==> src/rtl/pll_lock_monitor.sv <==
// pll_lock_monitor: measures the period of a sampled monitored clock in clk
// cycles and declares lock after a run of in-tolerance periods.
// Optional build macro: LOCK_MON_STATS_EN enables the saturating bad-period
// counter on err_count. When the macro is undefined, err_count is tied to 0.
module pll_lock_monitor #(
  parameter int EXP_PERIOD   = 8,
  parameter int TOL          = 1,
  parameter int LOCK_COUNT   = 4,
  parameter int UNLOCK_COUNT = 2,
  parameter int CNT_W        = 16
) (
  input  logic             clk,
  input  logic             reset_n,
  input  logic             mon_clk,
  input  logic             enable,
  output logic             locked,
  output logic [CNT_W-1:0] period,
  output logic             period_valid,
  output logic [7:0]       err_count
);

  localparam int RUN_W = 8;
  localparam logic [CNT_W-1:0] TMO_VAL = CNT_W'(4 * EXP_PERIOD);
  localparam logic [CNT_W-1:0] GOOD_LO = CNT_W'((EXP_PERIOD > TOL) ? (EXP_PERIOD - TOL) : 0);
  localparam logic [CNT_W-1:0] GOOD_HI = CNT_W'(EXP_PERIOD + TOL);

  typedef enum logic [1:0] {IDLE, ACQUIRE, TRACK, LOCKED} state_e;

  state_e           state_q, state_d;
  logic [RUN_W-1:0] run_q, run_d;
  logic [CNT_W-1:0] cnt_q, cnt_inc;
  logic [CNT_W-1:0] period_q, meas_val;
  logic             pv_q;
  logic             s1_q, s2_q, s3_q;
  logic             rise, tmo, meas, good, take;

  // Two-flop synchronizer plus a history flop for rising-edge detection
  always_ff @(posedge clk or negedge reset_n) begin
    if (!reset_n) begin
      s1_q <= 1'b0;
      s2_q <= 1'b0;
      s3_q <= 1'b0;
    end else begin
      s1_q <= mon_clk;
      s2_q <= s1_q;
      s3_q <= s2_q;
    end
  end

  // Measurement event: a rising edge, or a timeout when the clock is stuck.
  // An edge takes priority over a timeout that lands in the same cycle.
  always_comb begin
    rise     = s2_q & ~s3_q;
    cnt_inc  = cnt_q + CNT_W'(1);
    tmo      = (cnt_inc == TMO_VAL);
    meas     = rise | tmo;
    meas_val = rise ? cnt_inc : TMO_VAL;
    good     = (meas_val >= GOOD_LO) && (meas_val <= GOOD_HI);
    // Only measurements in TRACK/LOCKED are reported. The ACQUIRE one is partial.
    take     = enable && meas && ((state_q == TRACK) || (state_q == LOCKED));
  end

  // State and run-counter registers
  always_ff @(posedge clk or negedge reset_n) begin
    if (!reset_n) begin
      state_q <= IDLE;
      run_q   <= '0;
    end else begin
      state_q <= state_d;
      run_q   <= run_d;
    end
  end

  // Next-state logic: good/bad run counting toward lock and unlock
  always_comb begin
    state_d = state_q;
    run_d   = run_q;
    if (!enable) begin
      state_d = IDLE;
      run_d   = '0;
    end else begin
      unique case (state_q)
        IDLE: begin
          state_d = ACQUIRE;
          run_d   = '0;
        end
        ACQUIRE: begin
          if (meas) begin
            state_d = TRACK;
            run_d   = '0;
          end
        end
        TRACK: begin
          if (meas) begin
            if (!good) begin
              run_d = '0;
            end else if (run_q + RUN_W'(1) == RUN_W'(LOCK_COUNT)) begin
              state_d = LOCKED;
              run_d   = '0;
            end else begin
              run_d = run_q + RUN_W'(1);
            end
          end
        end
        LOCKED: begin
          if (meas) begin
            if (good) begin
              run_d = '0;
            end else if (run_q + RUN_W'(1) == RUN_W'(UNLOCK_COUNT)) begin
              state_d = TRACK;
              run_d   = '0;
            end else begin
              run_d = run_q + RUN_W'(1);
            end
          end
        end
        default: begin
          state_d = IDLE;
          run_d   = '0;
        end
      endcase
    end
  end

  // Output decode: lock is a pure function of the registered state
  always_comb begin
    locked = (state_q == LOCKED);
  end

  // Period counter and reported period. The period holds across IDLE.
  always_ff @(posedge clk or negedge reset_n) begin
    if (!reset_n) begin
      cnt_q    <= '0;
      period_q <= '0;
      pv_q     <= 1'b0;
    end else begin
      if (!enable || state_q == IDLE) cnt_q <= '0;
      else if (meas)                  cnt_q <= '0;
      else                            cnt_q <= cnt_inc;
      if (take) period_q <= meas_val;
      pv_q <= take;
    end
  end

  assign period       = period_q;
  assign period_valid = pv_q;

`ifdef LOCK_MON_STATS_EN
  logic [7:0] err_q;

  // Saturating count of bad periods seen while tracking or locked
  always_ff @(posedge clk or negedge reset_n) begin
    if (!reset_n)                          err_q <= '0;
    else if (take && !good && err_q != 8'hFF) err_q <= err_q + 8'd1;
  end

  assign err_count = err_q;
`else
  assign err_count = '0;
`endif

endmodule

==> config.mk <==
export PLATFORM = asap7
export DESIGN_NAME = pll_lock_monitor
export DESIGN_NICKNAME = d
export VERILOG_FILES = /design/src/rtl/pll_lock_monitor.sv
export SDC_FILE = /design/constraint.sdc
export NUM_CORES = 1
export LEC_CHECK = 0
export ABC_AREA = 1
export BUFFER_PORTS_ARGS = -buffer_cell BUFx2_ASAP7_75t_R
export CAP_MARGIN = 20
export CORE_MARGIN = 3
export CORE_UTILIZATION = 30
export CORNER = BC
export DETAILED_ROUTE_END_ITERATION = 6
export GPL_TIMING_DRIVEN = 0
export PLACE_DENSITY = 0.55
export SYNTH_ARGS = -nofsm -noshare
export SYNTH_HDL_FRONTEND = slang
export SYNTH_SLANG_ARGS = --single-unit
==> constraint.sdc <==
# times in ps, capacitances in fF
create_clock -name clk -period 250 [get_ports clk]
set_input_delay 12.5 -clock clk [delete_from_list [all_inputs] [get_ports clk]]
set_output_delay 12.5 -clock clk [all_outputs]
set_load 1 [all_outputs]
* After elaboration in Yosys (flattened, before gate mapping)
Cells that the tools add are included. W data, S select, Z words.
Word-level totals: register bits after elaboration 46, bits of input ports 4, output and inout bits 26, logic and storage cells 58
Cells by class: add/sub/neg operators 2, order comparisons 2, eq/ne operators 13, mux-type cells 21, bitwise operators 3, reductions and logical operators 9
Operators with widths (count):
- $mux W8 | 8
- $mux W16 | 3
- $pmux W8 S4 | 1
- $add A16 B1 Y16 const B | 1
- $eq A16 B6 Y1 const B | 1
- $ge A16 B3 Y1 const B | 1
- $le A16 B4 Y1 const B | 1
- $mux W2 | 8
- $ne A3 B3 Y1 const B | 4
- $ne A3 B2 Y1 const B | 3
- $add A8 B1 Y8 const B | 1
- $eq A8 B2 Y1 const B | 1
- $eq A8 B3 Y1 const B | 1
- $pmux W2 S4 | 1
- $reduce_and A7 Y1 | 1
- $eq A2 B2 Y1 const B | 2
- $logic_and A1 B1 Y1 | 3
- $reduce_and A3 Y1 | 1
- $eq A2 B1 Y1 const B | 1
- $logic_not A2 Y1 | 1
- $logic_or A1 B1 Y1 | 2
- $and A1 B1 Y1 | 1
- $logic_not A1 Y1 | 1
- $not A1 Y1 | 1
- $or A1 B1 Y1 | 1

* Longest topological paths before layout
Gate-level depths: netlist (run 1).
depth in word-level cells 9, depth in mapped cells 14, mapped depth without buffers 13

* Worst setup path before layout (run 1)
Ideal clock, no wire load.
kind register -> register, start point register cnt_q[0], end point register run_q[3], setup time 15.3 ps, arrival time 246.3 ps, data required time 234.7 ps, path slack -11.5 ps, cell stages (with the launch flop) 12, path buffers 1, clock period less this slack 261.5 ps, cell sequence DFFASRHQNx1 -> NOR2x2 -> NAND2x2 -> NOR2x1 -> XOR2x2 -> OAI21x1 -> NOR2x2 -> NAND3x2 -> AOI21x1 -> BUFx6f -> NAND2x2 -> OAI21x1
Between the ends: cells in the longest elaborated chain, start to end 8, elaborated cells on any way between the ends 17, those cells by class add/sub: 1; order compare: 2; eq/ne: 4; mux: 7; bitwise: 1; reduce/logical: 2
RTL lines:
- start, declared | RTL line 31 | logic [CNT_W-1:0] cnt_q, cnt_inc;
- start signal, assigned | RTL line 139 | else cnt_q <= cnt_inc;
- $add A16 B1 Y16 * | RTL line 54 | cnt_inc = cnt_q + CNT_W'(1);
- $mux W16 | RTL line 57 | meas_val = rise ? cnt_inc : TMO_VAL;
- $ge A16 B3 Y1 / $le A16 B4 Y1 (equally long branches) | RTL line 58 | good = (meas_val >= GOOD_LO) && (meas_val <= GOOD_HI);
- $logic_and A1 B1 Y1 | RTL line 58
- $mux W8 (on tied branches) | RTL line 107, 95
- $mux W8 (on tied branches) | RTL line 106, 94
- $pmux W8 S4 | RTL line 82 | unique case (state_q)
- $mux W8 | RTL line 78 | if (!enable) begin
- end signal, assigned | RTL line 70 | run_q <= run_d;
- end, declared | RTL line 30 | logic [RUN_W-1:0] run_q, run_d;
Mark *: on every way between the ends. The rest lies on a longest branch, timed or not. The select of a mux whose other input is x is not followed. A chain may end at the register's enable or synchronous reset.

* Worst setup path in the final report (run 1)
start point register cnt_q[5], end point register period_q[5], in the netlist period[5]
Between the ends: cells in the longest elaborated chain, start to end 5, elaborated cells on any way between the ends 6, those cells by class add/sub: 1; eq/ne: 1; mux: 1; bitwise: 1; reduce/logical: 2
RTL lines:
- $add A16 B1 Y16 * | RTL line 54
- $eq A16 B6 Y1 | RTL line 55 | tmo = (cnt_inc == TMO_VAL);
- $or A1 B1 Y1 | RTL line 56 | meas = rise | tmo;
- $logic_and A1 B1 Y1 (2 in a row) | RTL line 60 | take = enable && meas && ((state_q == TRACK) || (state_q == LOCKED));
- end signal, assigned | RTL line 140 | if (take) period_q <= meas_val;
- end, declared | RTL line 32 | logic [CNT_W-1:0] period_q, meas_val;
Mark *: on every way between the ends. The rest lies on a longest branch, timed or not.

==> impl_metrics.tcl, run 1 <==
set metrics [dict create \
    outcome "complete, but fails checks" \
    violations "negative setup slack" \
    die_area_sq_um 324 \
    reg2reg_slack_ps -7 \
    leakage_nw 30.3 \
    skew_ps 3.71 \
    drtAntennaViolNets 0 \
    min_path_type "primary input to asynchronous set/reset pin" \
    clock-sinks 46 \
    maxSlewHeadroom_pct 51.1 \
    drive_gt1_share_pct 34.3 \
    worstPathCellList "NOR2x2, NAND2x2, NOR2x2, BUFx3, AOI21x1, OAI21x1, NOR2x2, NAND3x2, AOI21x1, BUFx6f, NOR2x1, AO21x1" \
    io_pins 30 \
    setup_viol 24 \
    root_buffer "BUFx4" \
    dp_cells 470 \
    hold_viol_final 0 \
    fin_ws_ps -7.18 \
    vias 2894 \
    diodes 0 \
    layout_common_cells "INVx1 (55), DFFASRHQNx1 (46), TIEHIx1 (46), NOR2x1 (43), BUFx2 (37)" \
    row_count 43 \
    worst-path-buf-inv 2 \
    first_global_vias 2736 \
    period_share_pct 103 \
    syn_inst 311 \
    place_area_sq_um 49.7 \
    gp_congestion 0.530 \
    wl_per_cell_microns 1.65 \
    endpoint_kind "flip-flop" \
    dp.final_hpwl_microns 640 \
    synth_seq_cells 46 \
    rsz0062_at_grt "yes" \
    p_total_uw 825 \
    critical_path.startpoint_type "flip-flop" \
    place_ws_ps -34.3 \
    first_pass_iters 3 \
    htree_num_levels 2 \
    grtUsageTotal_pct 3.37 \
    required_ps 282 \
    cp_slowest_stage_delay_ps 60 \
    viasPerCell 5.50 \
    numCtsBuffers 5 \
    mostFrequentLayoutCell "INVx1" \
    hold_ws_ps 2.57 \
    clk_latency_ps 45 \
    synth-warning-count 1 \
    period_minus_slack_ps 257 \
    fin_tns_setup_ps -84.7 \
    grt-ovfl-total 0 \
    initialDrtViolationCount 73 \
    nets 443 \
    chipHeight_microns 18 \
    syn_avg_cell_area_sq_um 0.139 \
    clk_pin_slew_ps 21 \
    cts.path.max_buffers 2 \
    ys_types 27 \
    crit_arrival_ps 289 \
    criticalPathCategory "flip-flop to flip-flop" \
    worst_pin_slew_ps 156 \
    grt_max_degree 47 \
    syn_to_final_growth_pct 29.3 \
    synth_area_sq_um 43.2 \
    cp_top_family "simple AND/OR/NAND/NOR gates" \
    wirelength_microns 870 \
    cpMostUsedCell "NOR2x2" \
    io_buffers 21 \
    final_util_pct 40.3 \
    finalMaxSlewViolations 0 \
    stdcell_count 526 \
    drcViolationCount 0 \
    ir_worst_vdd_mv 3.81 \
    maxCapViolations 0 \
    die_w_microns 18 \
    cts_tree "done" \
    grt_pass1_wl_microns 1410 \
    initial_core_util_pct 31.2 \
    cp_max_fo 5 \
    fmax_ghz 3.89 \
    finalInstanceArea_sq_um 55.8 \
    seq_area_frac_synth_pct 40.4 \
    cp_slowest_cell "DFFASRHQNx1" \
    core_sq_um 139 \
    p_per_area_mw_per_mm2 14800 \
]
[Yosys cell counts (all sizes together)]
| cell type | instances | share of area (%) |
|---|---|---|
| AND2 | 10 | 2.2 |
| XOR2 | 10 | 3.7 |
| OR2 | 1 | 0.20 |
| DFFASRHQN | 46 | 40 |
| NOR3 | 6 | 2.2 |
| OR4 | 5 | 1.2 |
| NAND2 | 49 | 12 |
| TIEHI | 1 | 0.10 |
| TIELO | 1 | 0.10 |
| AO21 | 4 | 0.84 |
| NAND3 | 6 | 2.8 |
| AOI21 | 10 | 2.7 |
| NOR2 | 56 | 13 |
| INV | 56 | 5.7 |
| OAI22 | 14 | 4.7 |
| OA21 | 1 | 0.24 |
| OAI21 | 19 | 5.1 |
| BUF | 14 | 3.1 |
| AND4 | 2 | 0.47 |
[sequential cells by signal, summed over array words and instances (netlist names)]
name          count
state_q           2
period_valid      1
cnt_q            16
s1_q              1
s2_q              1
s3_q              1
run_q             8
period           16
[report_power, final]
part | switching (mW) | total, mW | internal [mW]
Combinational | 0.174 | 0.311 | 0.137
Clock | 0.0960 | 0.200 | 0.104
Sequential | 0.0474 | 0.314 | 0.266
Total | 0.317 | 0.825 | 0.508
[layer usage]
metal  wire length (microns)  vias up  track usage, %
M7                         0        -               0
M6                         0        0               0
M5                        17        0           0.705
M4                        58       26            1.10
M3                       456      106            7.18
M2                       337     1614            7.25
M1                         -     1148               -
[logic make-up after synthesis]
| kind of cell | count (synthesis) | share of synthesized area, % |
|---|---|---|
| AND/OR/NAND/NOR | 135 | 33.3 |
| buffers and inverters | 70 | 8.77 |
| AO/OA/AOI/OAI | 48 | 13.6 |
| flip-flops | 46 | 40.4 |
| XOR/XNOR | 10 | 3.71 |
| other | 2 | 0.202 |
[cell type report]
cell class                      count  area [sq um]
Buffer                             14          1.39
Timing Repair Buffer               68          5.83
Tie cell                           54          2.36
Sequential cell                    46          17.4
Tap cell                           86          2.51
Fill cell                         697          82.7
Inverter                           56          2.46
Multi-Input combinational cell    194          22.8
Clock inverter                      1        0.0729
Clock buffer                        7         0.977
[repair_timing]
action                                  in CTS  in global routing
pin swaps                                   29                 15
gates cloned                                 3                  0
resized for setup                           16                  2
setup buffers                               30                  8
endpoints found under the hold margin        5                  0
endpoints found under the setup margin      37                 43
hold buffers                                 7                  0
[final timing paths]
path,endpoint,depth (start not counted),start
max,period[5],12,cnt_q[5]
min,s1_q,2,reset_n
max reg2reg,period[5],12,cnt_q[5]
min reg2reg,s2_q,1,s1_q
max in group asynchronous,run_q[2],2,reset_n
min in group clk,period[0],5,enable
No activity file was read; power rests on OpenSTA's default activity.
==> inputs of run 2 (changes only) <==
- TNS_END_PERCENT: unset -> 1
==> run 2 against run 1 <==
  * The run still ends with negative setup slack unresolved
  * Critical path type unchanged
  * Critical endpoint is now period[3]
  * Sequential power about the same
  * Sequential share of layout area increased by 0.88 points
  * Clock skew decreased by 0.12 ps
  * Critical path depth unchanged
==> impl_metrics.tcl, run 2 (synthesis gave the netlist of run 1 again) <==
set metrics [dict create \
    drive_gt1_share_pct 32.1 \
    fin_ws_ps -11.4 \
    first_global_vias 2627 \
    outcome "complete, but fails checks" \
    die_w_microns 18 \
    place_ws_ps -33.7 \
    gp_congestion 0.531 \
    fmax_ghz 3.83 \
    hold_viol_final 0 \
    syn_to_final_growth_pct 25.7 \
    violations "negative setup slack" \
    row_count 43 \
    drtAntennaViolNets 0 \
    root_buffer "BUFx4" \
    place_area_sq_um 49.6 \
    die_area_sq_um 324 \
    criticalPathCategory "flip-flop to flip-flop" \
    fin_tns_setup_ps -270 \
    wirelength_microns 841 \
    viasPerCell 5.43 \
    p_per_area_mw_per_mm2 14500 \
    power_frac_seq_pct 39.7 \
    first_pass_iters 3 \
    ir_worst_vdd_mv 3.81 \
    initial_core_util_pct 31.2 \
    finalInstanceArea_sq_um 54.3 \
    sw_frac_of_total_pct 39.2 \
    grt_pass1_wl_microns 1360 \
    period_share_pct 105 \
    nets 430 \
    numCtsBuffers 5 \
    layout_common_cells "INVx1 (55), DFFASRHQNx1 (46), TIEHIx1 (46), NOR2x1 (40), BUFx2 (36)" \
    io_buffers 21 \
    reg2reg_slack_ps -11 \
    finalMaxSlewViolations 0 \
    core_sq_um 139 \
    drcViolationCount 0 \
    io_pins 30 \
    dp.final_hpwl_microns 640 \
    worst_pin_slew_ps 152 \
    clock-sinks 46 \
    p_clk_share_pct 24.5 \
    period_minus_slack_ps 261 \
    clk_latency_ps 45 \
    clk_pin_slew_ps 22 \
    min_path_type "primary input to flip-flop" \
    htree_num_levels 2 \
    cts.path.max_buffers 2 \
    fillers 706 \
    grtUsageTotal_pct 3.26 \
    chipHeight_microns 18 \
    hold_ws_ps 0.0112 \
    reg2reg_depth 12 \
    grt_max_degree 47 \
    critical_path.startpoint_type "flip-flop" \
    min-delay-start "enable" \
    power_frac_comb_pct 35.8 \
    worstReg2RegEnd "period[3]" \
    cp_max_fo 5 \
    setup_viol 35 \
    skew_ps 3.59 \
    maxSlewHeadroom_pct 52.6 \
    vias 2786 \
    endpoint_kind "flip-flop" \
    p_int_uw 480 \
    leakage_nw 28.2 \
    cts_tree "done" \
    mostFrequentLayoutCell "INVx1" \
    wl_per_cell_microns 1.64 \
    p_sw_uw 309 \
    initialDrtViolationCount 34 \
    rsz0062_at_grt "yes" \
    grt-ovfl-total 0 \
    diodes 0 \
    required_ps 282 \
    hold_path_depth 5 \
    rr_startpoint "cnt_q[5]" \
    hold_end "state_q[0]" \
    maxCapViolations 0 \
    crit_arrival_ps 294 \
]
run 2: cell count changes in the layout (fill, tap and decap cells not counted), sizes merged:
cell / before / now
BUF: 89 / 77
NOR2: 57 / 56
run 2: worst max path at each step:
stage                      endpoint  startpoint  cells past startpoint  slack, ps
final                     period[3]    cnt_q[5]                     12        -11
after global routing      period[3]    cnt_q[5]                     12        -19
after CTS                 period[3]    cnt_q[5]                     12        -13
after detailed placement   run_q[6]    cnt_q[0]                     11        -34
after global placement     run_q[6]    cnt_q[7]                     13        -32
after floorplan           period[2]    cnt_q[0]                     11        -10
run 2: power by group through the flow:
stage	Combinational, mW	Sequential, mW	Clock (mW)
floorplan	0.192	0.318	0
global placement	0.271	0.323	0
detailed placement	0.272	0.323	0
CTS	0.288	0.314	0.196
global route	0.303	0.317	0.204
finish	0.283	0.313	0.193
run 2: metrics by stage:
| step | utilization, % | std cells | power, mW |
|---|---|---|---|
| floorplan | - | 363 | 0.510 |
| global placement | 35.8 | 470 | 0.593 |
| detailed placement | 35.8 | 470 | 0.595 |
| CTS | 38.9 | 509 | 0.798 |
| global route | 39.2 | 513 | 0.824 |
| finish | 39.2 | 513 | 0.789 |
run 2: final cells by class:
| type | count | area (sq um) | area share, % |
|---|---|---|---|
| tie cells | 54 | 2.36 | 4.35 |
| well taps | 86 | 2.51 | 4.62 |
| multi-input cells | 193 | 22.6 | 41.6 |
| flip-flops and latches | 46 | 17.4 | 32.1 |
| repair buffers | 56 | 4.56 | 8.40 |
| clock inverters | 1 | 0.0875 | 0.161 |
| clock buffers | 7 | 0.919 | 1.69 |
| plain buffers | 14 | 1.39 | 2.55 |
| inverters | 56 | 2.46 | 4.54 |
run 2: critical path, cell delays in order (launching register included):
cell         delay (ps)
DFFASRHQNx1          59
NOR2x2               16
NAND2x2              12
NOR2x2               14
BUFx3                17
AOI21x1              10
OAI22x1              16
NOR2x2               15
NAND3x2              20
AOI21x1              22
BUFx6f               22
NOR2x1                7
AO21x2               12
run 2: layer usage:
metal | routed length [microns] | up-vias | global-route usage, %
M5 | 20 | 0 | 0.705
M4 | 52 | 30 | 1.13
M6 | 0 | 0 | 0
M3 | 444 | 90 | 6.93
M2 | 323 | 1544 | 6.91
M1 | - | 1122 | -
M7 | 0 | - | 0
run 2: timing repair:
item	in CTS	in global routing
pin swaps	27	9
endpoints found under the hold margin	6	0
endpoints found under the setup margin	41	37
hold buffers	6	0
setup buffers	24	4
gates resized for setup	11	2
cloned	1	0
